### config.mk
export PLATFORM = ihp-sg13g2
export DESIGN_NAME = encoder_sequencer
export DESIGN_NICKNAME = d
export VERILOG_FILES = /design/src/rtl/encoder_pkg.sv /design/src/rtl/encoder_sequencer_slice_counter.sv /design/src/rtl/encoder_sequencer.sv
export SDC_FILE = /design/constraint.sdc
export NUM_CORES = 1
export LEC_CHECK = 0
export ABC_AREA = 1
export BUFFER_PORTS_ARGS = -buffer_cell sg13g2_buf_2
export CORE_MARGIN = 24
export CORE_UTILIZATION = 40
export DETAILED_ROUTE_END_ITERATION = 10
export HOLD_SLACK_MARGIN = 0.1
export RECOVER_POWER = 50
export SLEW_MARGIN = 10
export SYNTH_ARGS = -nofsm -noshare
export SYNTH_HDL_FRONTEND = slang
export SYNTH_HIERARCHICAL = 1
export SYNTH_SLANG_ARGS = --single-unit
### constraint.sdc
create_clock -name clk -period 1.6 [get_ports clk]
set_input_delay 0.24 -clock clk [delete_from_list [all_inputs] [get_ports clk]]
set_output_delay 0.24 -clock clk [all_outputs]
set_load 0.1 [all_outputs]
### src/rtl/encoder_pkg.sv
// encoder_pkg: shared state encoding and default sizing for the encoder sequencer
package encoder_pkg;
  localparam int LINES_DEF = 64;
  localparam int IDX_W_DEF = 6;
  localparam int TIMEOUT_DEF = 1024;
  localparam logic [2:0] S_IDLE = 3'd0;
  localparam logic [2:0] S_LOAD = 3'd1;
  localparam logic [2:0] S_LOAD_TAIL = 3'd2;
  localparam logic [2:0] S_CALC = 3'd3;
  localparam logic [2:0] S_STORE = 3'd4;
  localparam logic [2:0] S_FIN = 3'd5;
  typedef enum logic [2:0] {
    IDLE = S_IDLE,
    LOAD = S_LOAD,
    LOAD_TAIL = S_LOAD_TAIL,
    CALC = S_CALC,
    STORE = S_STORE,
    FIN = S_FIN
  } state_t;
endpackage

### src/rtl/encoder_sequencer_slice_counter.sv
// slice_counter: slice index down-counter with load to LINES-1 and terminal count at zero
module slice_counter #(
  parameter int LINES = 64,
  parameter int IDX_W = 6
) (
  input  logic             clk,
  input  logic             rst,
  input  logic             load,
  input  logic             en,
  output logic [IDX_W-1:0] q,
  output logic             co
);
  localparam logic [IDX_W-1:0] TOP = IDX_W'(LINES - 1);
  // load has priority over decrement; reset parks the index at the top slice
  always_ff @(posedge clk)
    if (!rst) q <= TOP;
    else if (load) q <= TOP;
    else if (en) q <= q - 1'b1;
  assign co = q == '0;
endmodule

### src/rtl/encoder_sequencer.sv
// encoder_sequencer: sequences load, compute and store of one 64-slice encoder pass
module encoder_sequencer
  import encoder_pkg::*;
#(
  parameter int LINES = LINES_DEF,
  parameter int IDX_W = IDX_W_DEF,
  parameter int TIMEOUT = TIMEOUT_DEF
) (
  input  logic             clk,
  input  logic             rst,
  input  logic             start,
  input  logic             calc_done,
  output logic [IDX_W-1:0] slice_idx,
  output logic             rd_en,
  output logic             ld_en,
  output logic             calc_start,
  output logic             mux_sel,
  output logic             wr_en,
  output logic             busy,
  output logic             done,
  output logic             error
);
  localparam int TO_W = $clog2(TIMEOUT + 1);
  state_t state, nxt;
  logic [TO_W-1:0] to_cnt;
  logic co, accept, timeout, cnt_en, cnt_load;
  assign accept = state == IDLE && start;
  assign timeout = state == CALC && !calc_done && to_cnt == TO_W'(TIMEOUT - 1);
  assign cnt_en = state == LOAD || state == STORE;
  assign cnt_load = accept || (cnt_en && co);
  slice_counter #(.LINES(LINES), .IDX_W(IDX_W)) u_slice (
    .clk(clk),
    .rst(rst),
    .load(cnt_load),
    .en(cnt_en),
    .q(slice_idx),
    .co(co)
  );
  // next-state: each phase advances on its terminal condition
  always_comb begin
    nxt = state;
    case (state)
      IDLE: nxt = start ? LOAD : IDLE;
      LOAD: nxt = co ? LOAD_TAIL : LOAD;
      LOAD_TAIL: nxt = CALC;
      CALC: nxt = calc_done ? STORE : timeout ? IDLE : CALC;
      STORE: nxt = co ? FIN : STORE;
      FIN: nxt = IDLE;
      default: nxt = IDLE;
    endcase
  end
  // state register
  always_ff @(posedge clk)
    if (!rst) state <= IDLE;
    else state <= nxt;
  // CALC cycle counter, cleared whenever the FSM is outside CALC
  always_ff @(posedge clk)
    if (!rst) to_cnt <= '0;
    else to_cnt <= state == CALC ? to_cnt + 1'b1 : '0;
  // registered outputs decoded from the upcoming state so they align with it
  always_ff @(posedge clk)
    if (!rst) begin
      rd_en <= 1'b0;
      ld_en <= 1'b0;
      calc_start <= 1'b0;
      mux_sel <= 1'b0;
      wr_en <= 1'b0;
      busy <= 1'b0;
      done <= 1'b0;
      error <= 1'b0;
    end else begin
      rd_en <= nxt == LOAD;
      ld_en <= rd_en;
      calc_start <= state == LOAD_TAIL;
      mux_sel <= nxt == STORE;
      wr_en <= nxt == STORE;
      busy <= nxt != IDLE;
      done <= nxt == FIN;
      error <= accept ? 1'b0 : timeout ? 1'b1 : error;
    end
endmodule

==> results of run 1 <==
[cells by family after synthesis]
logic type | share of synthesized area [%]
AO/OA/AOI/OAI | 1.62
other | 0.650
flip-flops | 59.2
buffers and inverters | 7.23
AND/OR/NAND/NOR | 31.3
[synthesized netlist by cell type]
cell,n,area share (%)
nor3_2,3,2.2
nand3_1,13,5.3
nor2_1,24,7.8
nor3_1,12,4.9
nand2_1,18,5.8
nor2b_1,2,0.81
tiehi,2,0.65
buf_1,2,0.65
nand2_2,3,1.5
dfrbpq_1,27,59
inv_4,1,0.49
a21oi_1,4,1.6
inv_1,25,6.1
and2_1,3,1.2
nand4_1,2,0.97
nand2b_1,2,0.81
[through the flow]
stage          instances  utilization (%)  power, mW
2_1_floorplan        168                -      0.965
3_3_place_gp         184             47.9      0.979
3_5_place_dp         184             47.9      0.980
4_1_cts              190             49.4       1.23
5_1_grt              190             48.9       1.25
6_report             190             48.9       1.22
[flip-flops by register name, indices dropped and copies added (netlist names)]
| name | count |
|---|---|
| busy | 1 |
| calc_start | 1 |
| done | 1 |
| error | 1 |
| ld_en | 1 |
| rd_en | 1 |
| state | 3 |
| to_cnt | 11 |
| u_slice/q | 6 |
| wr_en | 1 |
[worst max path at each step]
stage,end
floorplan,u_slice/q[1]$_SDFFE_PP1P_
CTS,busy$_SDFF_PN0_
finish,busy$_SDFF_PN0_
global route,busy$_SDFF_PN0_
detailed placement,busy$_SDFF_PN0_
global placement,busy$_SDFF_PN0_
[worst register-to-register path, stage delays in order (launching register included)]
cell and delay (ps):
dfrbpq_1 210, nand2_2 70, nor3_2 120, nand4_1 200, nor3_2 150, nand3_1 130, nand2_1 70, nand3_1 90
nand2_2 50, nand2_2 40
[layout make-up]
| type | count | area (um2) |
|---|---|---|
| clock buffer | 5 | 72.6 |
| clock inverter | 1 | 5.44 |
| fill | 339 | 2730 |
| inverter | 26 | 147 |
| multi-input combinational | 86 | 735 |
| sequential | 27 | 1320 |
| tie | 27 | 196 |
| timing repair buffer | 18 | 136 |
[cell usage in the layout, fill, tap and decap left out, types with 2 or more instances in the layout]
cell,n
nor3_2,3
nand3_1,13
buf_1,15
nand2b_1,2
nor3_1,12
and2_1,3
inv_1,26
tiehi,27
nor2b_1,2
nand4_1,2
nand2_1,18
dfrbpq_1,27
buf_2,3
buf_4,5
nor2_1,24
nand2_2,3
a21oi_1,4
[power breakdown]
group	total (mW)	switching, mW	internal [mW]
Sequential	0.903	0.00355	0.900
Clock	0.252	0.135	0.117
Combinational	0.0635	0.0516	0.0118
[routing by layer]
layer | vias up | wire length [um] | global-route usage (%)
Metal1 | 535 | - | -
Metal2 | 384 | 1810 | 8.02
Metal3 | 12 | 1330 | 4.67
Metal4 | 0 | 31 | 0
Metal5 | - | 0 | 0
==> run summary, run 1 <==
outcome -> completed
core footprint -> 5340 um2
worst hold path startpoint -> rst
die span in y -> 123 um
drt total wl -> 3180 um
H-tree depth -> 2
Fmax achieved -> 804 MHz
Worst R2R Path Depth -> 9
vias in the first global route -> 961
final instance area -> 2610 um2
headroom to the max-slew limit -> 82.8%
Boundary Pins -> 18
number of port buffers -> 17
DRC -> 0
slowest stage delay, CP -> 210 ps
unrepaired setup endpoints after global routing -> no
CP delay by family, top -> simple AND/OR/NAND/NOR gates
synth warn -> 4
vias after detailed routing -> 931
min Tclk post-route -> 1240 ps
FF-to-FF Start -> to_cnt[0]$_SDFF_PN0_
cell breakdown of the critical path -> nand2_2, nor3_2, nand4_1, nor3_2, nand3_1, nand2_1, nand3_1, nand2_2, nand2_2
setup violators final -> 0
Place WS -> 349 ps
DR WL/cell -> 16.7 um
WP depth -> 9
Detailed Place HPWL -> 2710 um
CTS Buffer Depth -> 2
row count -> 19
WP buf/inv -> 0
slack of the worst reg-to-reg path -> 360 ps
worst vdd ir -> 0.00297 V
worst r2r dst -> busy$_SDFF_PN0_
Post-Syn Instances -> 143
CP Class -> reg2reg
die width -> 123 um
pins over their fanout limit -> 0
ANT cells -> 0
clock-pin slew on the worst setup and hold paths -> 50 ps
first-pass GRT wire length -> 5390 um
max-cap check violation count -> 0
setup ws final -> 356 ps
area delta synth->final -> 17.1%
Detailed Routing Iterations Pass 1 -> 4
Tcrit/Tclk final -> 77.7%
Vias per Instance -> 4.90
Slew Viols, Final -> 0
pin count of the biggest net entering global routing -> 9
worst hold margin -> 231 ps
Critical Path End Type -> flip-flop
initial antenna violation count -> 0
most frequent CP cell -> nand2_2
sequential fraction of the synthesis area -> 59.2%
leakage power -> 174 nW
cell area after synthesis -> 2230 um2
routability cong. -> 0.484
Cells on Worst Hold Path -> 3
Clock Latency Late Sink -> 190 ps
Hold Path Class -> in2reg
Hold-fix buffers, CTS -> 0
Crit path arrival time -> 1330 ps
Initial Util -> 41.8%
TNS Setup -> 0 ps
Die Area -> 15100 um2
CP startpoint kind -> flip-flop
Post-CTS Setup Bufs -> 0
post-route ant nets -> 0
Fin. Hold Viols -> 0
Critical Path Source -> to_cnt[0]$_SDFF_PN0_
final net count -> 195
TAP cells -> 0
CTS resizes -> 0
Syn Area/Cell -> 15.6 um2
critical path peak fanout -> 4
GRT overflow -> 0
initial drt markers -> 21
Worst path slowest cell -> dfrbpq_1
CTS tree -> built
Final Skew -> 4.27 ps
share of cells above drive strength 1 -> 7.89%
pwr dens -> 466 nW/um2
Placement Cell Area -> 2560 um2
Slew @ Worst Pin -> 431 ps
clock root buffer -> buf_4
number of synthesized register bits -> 27
TritonCTS Buffers -> 5
gr usage total -> 3.08%
Synth cell types -> 16
Critical Path RT -> 1680 ps
clock sink count -> 27
Worst Hold End -> ld_en$_SDFF_PN0_
Note: power is estimated with default switching activity, not from simulation.
==> run 2, diff against run 1 <==
==> constraint.sdc (replaced) <==
create_clock -name clk -period 1.11 [get_ports clk]
set_input_delay 0.1665 -clock clk [delete_from_list [all_inputs] [get_ports clk]]
set_output_delay 0.1665 -clock clk [all_outputs]
set_load 0.1 [all_outputs]
==> run summary, run 2 (same netlist as run 1, synthesis figures left out) <==
max-cap check violation count -> 0 (unchanged)
DR top layer -> Metal5 (was Metal4)
TAP cells -> 0 (unchanged)
Critical Path End Type -> flip-flop (unchanged)
Fmax achieved -> 864 MHz (was 804 MHz)
row count -> 19 (unchanged)
most common cell after layout, fill and taps aside -> tiehi
first-pass GRT wire length -> 5660 um (was 5390 um)
die span in y -> 123 um (unchanged)
setup ws final -> -47.7 ps (was 356 ps)
max reg flops -> 11 (unchanged)
Critical Path Source -> to_cnt[1]$_SDFF_PN0_ (was to_cnt[0]$_SDFF_PN0_)
Fin. Hold Viols -> 0 (unchanged)
Top reg by flops -> to_cnt (unchanged)
Hold-fix buffers, CTS -> 0 (unchanged)
core footprint -> 5340 um2 (unchanged)
gr usage total -> 3.25% (was 3.08%)
overall power -> 1.79 mW (was 1.22 mW)
initial antenna violation count -> 0 (unchanged)
Crit path arrival time -> 1240 ps (was 1330 ps)
die width -> 123 um (unchanged)
Slew @ Worst Pin -> 428 ps (was 431 ps)
routability cong. -> 0.464 (was 0.484)
DRC -> 0 (unchanged)
Filler cells -> 327 (was 339)
Boundary Pins -> 18 (unchanged)
share of cells above drive strength 1 -> 17.9% (was 7.89%)
Detailed Routing Iterations Pass 1 -> 4 (unchanged)
Critical Path RT -> 1190 ps (was 1680 ps)
Multi-input gate area -> 780 um2 (was 735 um2)
Clock Latency Late Sink -> 190 ps (about the same)
CTS tree -> built (unchanged)
drt total wl -> 3500 um (was 3180 um)
slowest stage delay, CP -> 200 ps (was 210 ps)
pwr dens -> 648 nW/um2 (was 466 nW/um2)
Die Area -> 15100 um2 (unchanged)
Tcrit/Tclk final -> 104% (was 77.7%)
Slew Viols, Final -> 0 (unchanged)
unrepaired setup endpoints after global routing -> yes (was no)
clock root buffer -> buf_4 (unchanged)
Hold Path Class -> in2reg (unchanged)
leakage power -> 170 nW (was 174 nW)
pin count of the biggest net entering global routing -> 9 (unchanged)
CP Class -> reg2reg (unchanged)
CP startpoint kind -> flip-flop (unchanged)
worst hold margin -> 169 ps (was 231 ps)
Metal2 WL -> 2050 um (was 1810 um)
biggest regs -> to_cnt: 11 flops, u_slice/q: 6 flops, state: 3 flops (unchanged)
most frequent CP cell -> nand2_2 (unchanged)
vias after detailed routing -> 969 (was 931)
CTS Buffer Depth -> 2 (unchanged)
Post-Layout Cell Count -> 201 (was 190)
FF-to-FF Start -> to_cnt[1]$_SDFF_PN0_ (was to_cnt[0]$_SDFF_PN0_)
clock-pin slew on the worst setup and hold paths -> 50 ps (about the same)
H-tree depth -> 2 (unchanged)
ANT cells -> 0 (unchanged)
headroom to the max-slew limit -> 82.9% (was 82.8%)
pins over their fanout limit -> 0 (unchanged)
most frequent cells in the layout -> tiehi (27), buf_1 (25), inv_1 (23), nor2_1 (23), dfrbpq_1 (18) (was dfrbpq_1 (27), tiehi (27), inv_1 (26))
worst hold path startpoint -> rst (unchanged)
number of port buffers -> 17 (unchanged)
cell breakdown of the critical path -> nand2_2, nor3_2, nand4_1, nor3_2, nand3_1, nand2_1, nand3_1, nand2_2, nand2_2 (unchanged)
outcome -> finished, violations left (was completed)
clock sink count -> 27 (unchanged)
initial drt markers -> 37 (was 21)
DR WL/cell -> 17.4 um (was 16.7 um)
setup violators final -> 4 (was 0)
failing checks -> setup timing
FF+latch area -> 1340 um2 (was 1320 um2)
critical path peak fanout -> 3 (was 4)
Vias per Instance -> 4.82 (was 4.90)
TNS Setup -> -160 ps (was 0 ps)
Detailed Place HPWL -> 2740 um (was 2710 um)
Initial Util -> 41.8% (unchanged)
Final Skew -> 5.16 ps (was 4.27 ps)
post-route ant nets -> 0 (unchanged)
placed insts -> 189 (was 184)
vias in the first global route -> 1006 (was 961)
GRT overflow -> 0 (unchanged)
area delta synth->final -> 23.7% (was 17.1%)
final net count -> 204 (was 195)
Place WS -> 10.9 ps (was 349 ps)
min Tclk post-route -> 1160 ps (was 1240 ps)
Worst path slowest cell -> dfrbpq_1 (unchanged)
TritonCTS Buffers -> 5 (unchanged)
worst vdd ir -> 0.00577 V (was 0.00297 V)
wire length on Metal4 -> 76 um (was 31 um)
DR WL Metal3 -> 1380 um (was 1330 um)
run 2: metrics by stage:
stage	instance area (um2)	utilization, %
final	2760	51.7
after global placement	2610	48.9
after floorplan	2430	-
after CTS	2710	50.8
after detailed placement	2610	48.9
after global routing	2760	51.7
run 2: what timing repair did:
| action | 4_1_cts | 5_1_grt |
|---|---|---|
| setup endpoints to repair | 2 | 13 |
| setup buffers | 1 | 4 |
| gates resized for setup | 1 | 14 |
| pin swaps | 0 | 3 |
| hold endpoints to repair | 0 | 0 |
run 2: report_power, final:
part / internal, mW / total [mW] / switching, mW
clock network: 0.190 / 0.394 / 0.204
registers: 1.30 / 1.30 / 0.00534
logic: 0.0183 / 0.0930 / 0.0747
run 2: layout make-up:
| cell class | instances | area share (%) |
|---|---|---|
| sequential | 27 | 48.5 |
| multi-input combinational | 86 | 28.2 |
| timing repair buffer | 27 | 7.35 |
| tie | 27 | 7.09 |
| inverter | 26 | 5.52 |
| clock buffer | 7 | 3.15 |
| clock inverter | 1 | 0.197 |
run 2: worst paths after layout:
path                      endpoint  slack, ps  depth (start not counted)
setup / recovery   busy$_SDFF_PN0_        -50                          9
hold reg to reg   ld_en$_SDFF_PN0_        280                          2
setup reg to reg   busy$_SDFF_PN0_        -50                          9
hold / removal    ld_en$_SDFF_PN0_        170                          3
run 2: metal layers:
layer / GRT usage [%] / up-vias
Metal5: 0 / -
Metal4: 0 / 2
Metal3: 5.04 / 19
Metal2: 8.32 / 396
Metal1: - / 552
run 2: critical path: cells and delay by family, from the launching register on:
family / cells / cell delay, ps
and+or+nand+nor: 9 / 850
DFF: 1 / 200
==> run 3, diff against run 2 <==
--- a/config.mk
+++ b/config.mk
@@ -9,6 +9,7 @@
 export BUFFER_PORTS_ARGS = -buffer_cell sg13g2_buf_2
 export CORE_MARGIN = 24
 export CORE_UTILIZATION = 40
+export CTS_BUF_LIST = sg13g2_buf_8
 export DETAILED_ROUTE_END_ITERATION = 10
 export HOLD_SLACK_MARGIN = 0.1
 export RECOVER_POWER = 50
==> run summary, run 3 (same netlist as run 1, synthesis figures left out) <==
worst vdd ir -> 0.00390 V (was 0.00577 V)
number of port buffers -> 17 (unchanged)
min Tclk post-route -> 1110 ps (was 1160 ps)
TritonCTS Buffers -> 5 (unchanged)
routability cong. -> 0.464 (unchanged)
die width -> 123 um (unchanged)
most frequent cells in the layout -> inv_1 (27), tiehi (27), nor2_1 (23) (was tiehi (27), buf_1 (25), inv_1 (23), nor2_1 (23), dfrbpq_1 (18))
Fin. Hold Viols -> 0 (unchanged)
CTS Buffer Depth -> 2 (unchanged)
post-route ant nets -> 0 (unchanged)
headroom to the max-slew limit -> 82.9% (unchanged)
GRT overflow -> 0 (unchanged)
ANT cells -> 0 (unchanged)
Crit path arrival time -> 1140 ps (was 1240 ps)
GRT Max-Usage Layer -> Metal2 (unchanged)
Detailed Routing Iterations Pass 1 -> 4 (unchanged)
max reg flops -> 11 (unchanged)
pwr dens -> 711 nW/um2 (was 648 nW/um2)
unrepaired setup endpoints after global routing -> yes (unchanged)
Critical Path RT -> 1140 ps (was 1190 ps)
initial antenna violation count -> 0 (unchanged)
Die Area -> 15100 um2 (unchanged)
row count -> 19 (unchanged)
first-pass GRT wire length -> 5670 um (was 5660 um)
DRC -> 0 (unchanged)
critical path peak fanout -> 3 (unchanged)
CP startpoint kind -> flip-flop (unchanged)
final net count -> 203 (was 204)
Hold Path Class -> in2reg (unchanged)
clock root buffer -> buf_8 (was buf_4)
Hold-fix buffers, CTS -> 0 (unchanged)
die span in y -> 123 um (unchanged)
CTS tree -> built (unchanged)
core footprint -> 5340 um2 (unchanged)
share of cells above drive strength 1 -> 16.0% (was 17.9%)
overall power -> 1.98 mW (was 1.79 mW)
leakage power -> 171 nW (was 170 nW)
pins over their fanout limit -> 0 (unchanged)
DR WL/cell -> 17.4 um (about the same)
Post-Layout Cell Count -> 200 (was 201)
Final Skew -> 2.64 ps (was 5.16 ps)
Slew @ Worst Pin -> 428 ps (about the same)
GR Util Metal4 -> 0% (unchanged)
Initial Util -> 41.8% (unchanged)
Metal2 GRT Util -> 8.53% (was 8.32%)
biggest regs -> to_cnt: 11 flops, u_slice/q: 6 flops, state: 3 flops (unchanged)
vias in the first global route -> 1007 (was 1006)
Place WS -> 10.9 ps (unchanged)
area delta synth->final -> 24.6% (was 23.7%)
placed insts -> 189 (unchanged)
gr usage total -> 3.31% (was 3.25%)
Fmax achieved -> 901 MHz (was 864 MHz)
Slew Viols, Final -> 0 (unchanged)
Clock Latency Late Sink -> 140 ps (was 190 ps)
CP Class -> reg2reg (unchanged)
setup ws final -> -0.329 ps (was -47.7 ps)
Top reg by flops -> to_cnt (unchanged)
vias after detailed routing -> 957 (was 969)
max-cap check violation count -> 0 (unchanged)
failing checks -> setup timing (unchanged)
fin util -> 52.1% (was 51.7%)
Tcrit/Tclk final -> 100% (was 104%)
Boundary Pins -> 18 (unchanged)
initial drt markers -> 26 (was 37)
clock-pin slew on the worst setup and hold paths -> 30 ps (was 50 ps)
H-tree depth -> 2 (unchanged)
pin count of the biggest net entering global routing -> 9 (unchanged)
drt total wl -> 3480 um (was 3500 um)
setup violators final -> 1 (was 4)
clock sink count -> 27 (unchanged)
TAP cells -> 0 (unchanged)
Detailed Place HPWL -> 2740 um (unchanged)
outcome -> finished, violations left (unchanged)
Critical Path End Type -> flip-flop (unchanged)
grt Metal3 use -> 5.11% (was 5.04%)
Vias per Instance -> 4.79 (was 4.82)
-- run 3: final timing paths --
kind                           end  cells after the start                  from  slack (ps)
hold reg to reg   ld_en$_SDFF_PN0_                      2      rd_en$_SDFF_PN0_         270
setup / recovery   busy$_SDFF_PN0_                      9  to_cnt[1]$_SDFF_PN0_        -0.3
hold / removal    ld_en$_SDFF_PN0_                      3                   rst         220
setup reg to reg   busy$_SDFF_PN0_                      9  to_cnt[1]$_SDFF_PN0_        -0.3
-- run 3: critical path, stage by stage, from the launching register on --
cell and delay [ps]:
dfrbpq_1 190, nand2_2 70, nor3_2 80, nand4_1 150, nor3_2 130, nand3_1 120, nand2_1 70, nand3_1 90
nand2_2 50, nand2_2 40
-- run 3: layer usage --
layer | wire, um | up-vias
Metal3 | 1370 | 14
Metal1 | - | 554
Metal5 | 0 | -
Metal2 | 2040 | 389
Metal4 | 70 | 0
-- run 3: repair_timing --
action | 4_1_cts | 5_1_grt
gates resized for setup | 1 | 11
endpoints found under the setup margin | 1 | 11
pin swaps | 0 | 2
setup buffers | 0 | 3
-- run 3: where the power goes --
group          switching, mW  internal, mW
Combinational         0.0751        0.0181
Clock                  0.234         0.341
Sequential           0.00507          1.31
-- run 3: area by class of cell --
type	count	area, um2
tie cells	27	196
inverters	26	149
fillers	319	2560
multi-input cells	86	769
repair buffers	26	196
flip-flops and latches	27	1340
clock buffers	5	118
clock inverters	3	16.3
-- run 3: per-stage QoR --
step	setup TNS [ps]	hold WS, ps	instance area (um2)
floorplan	0	246	2430
global placement	0	259	2610
detailed placement	0	266	2610
CTS	0	217	2750
global route	-392	227	2780
finish	-0.329	220	2780
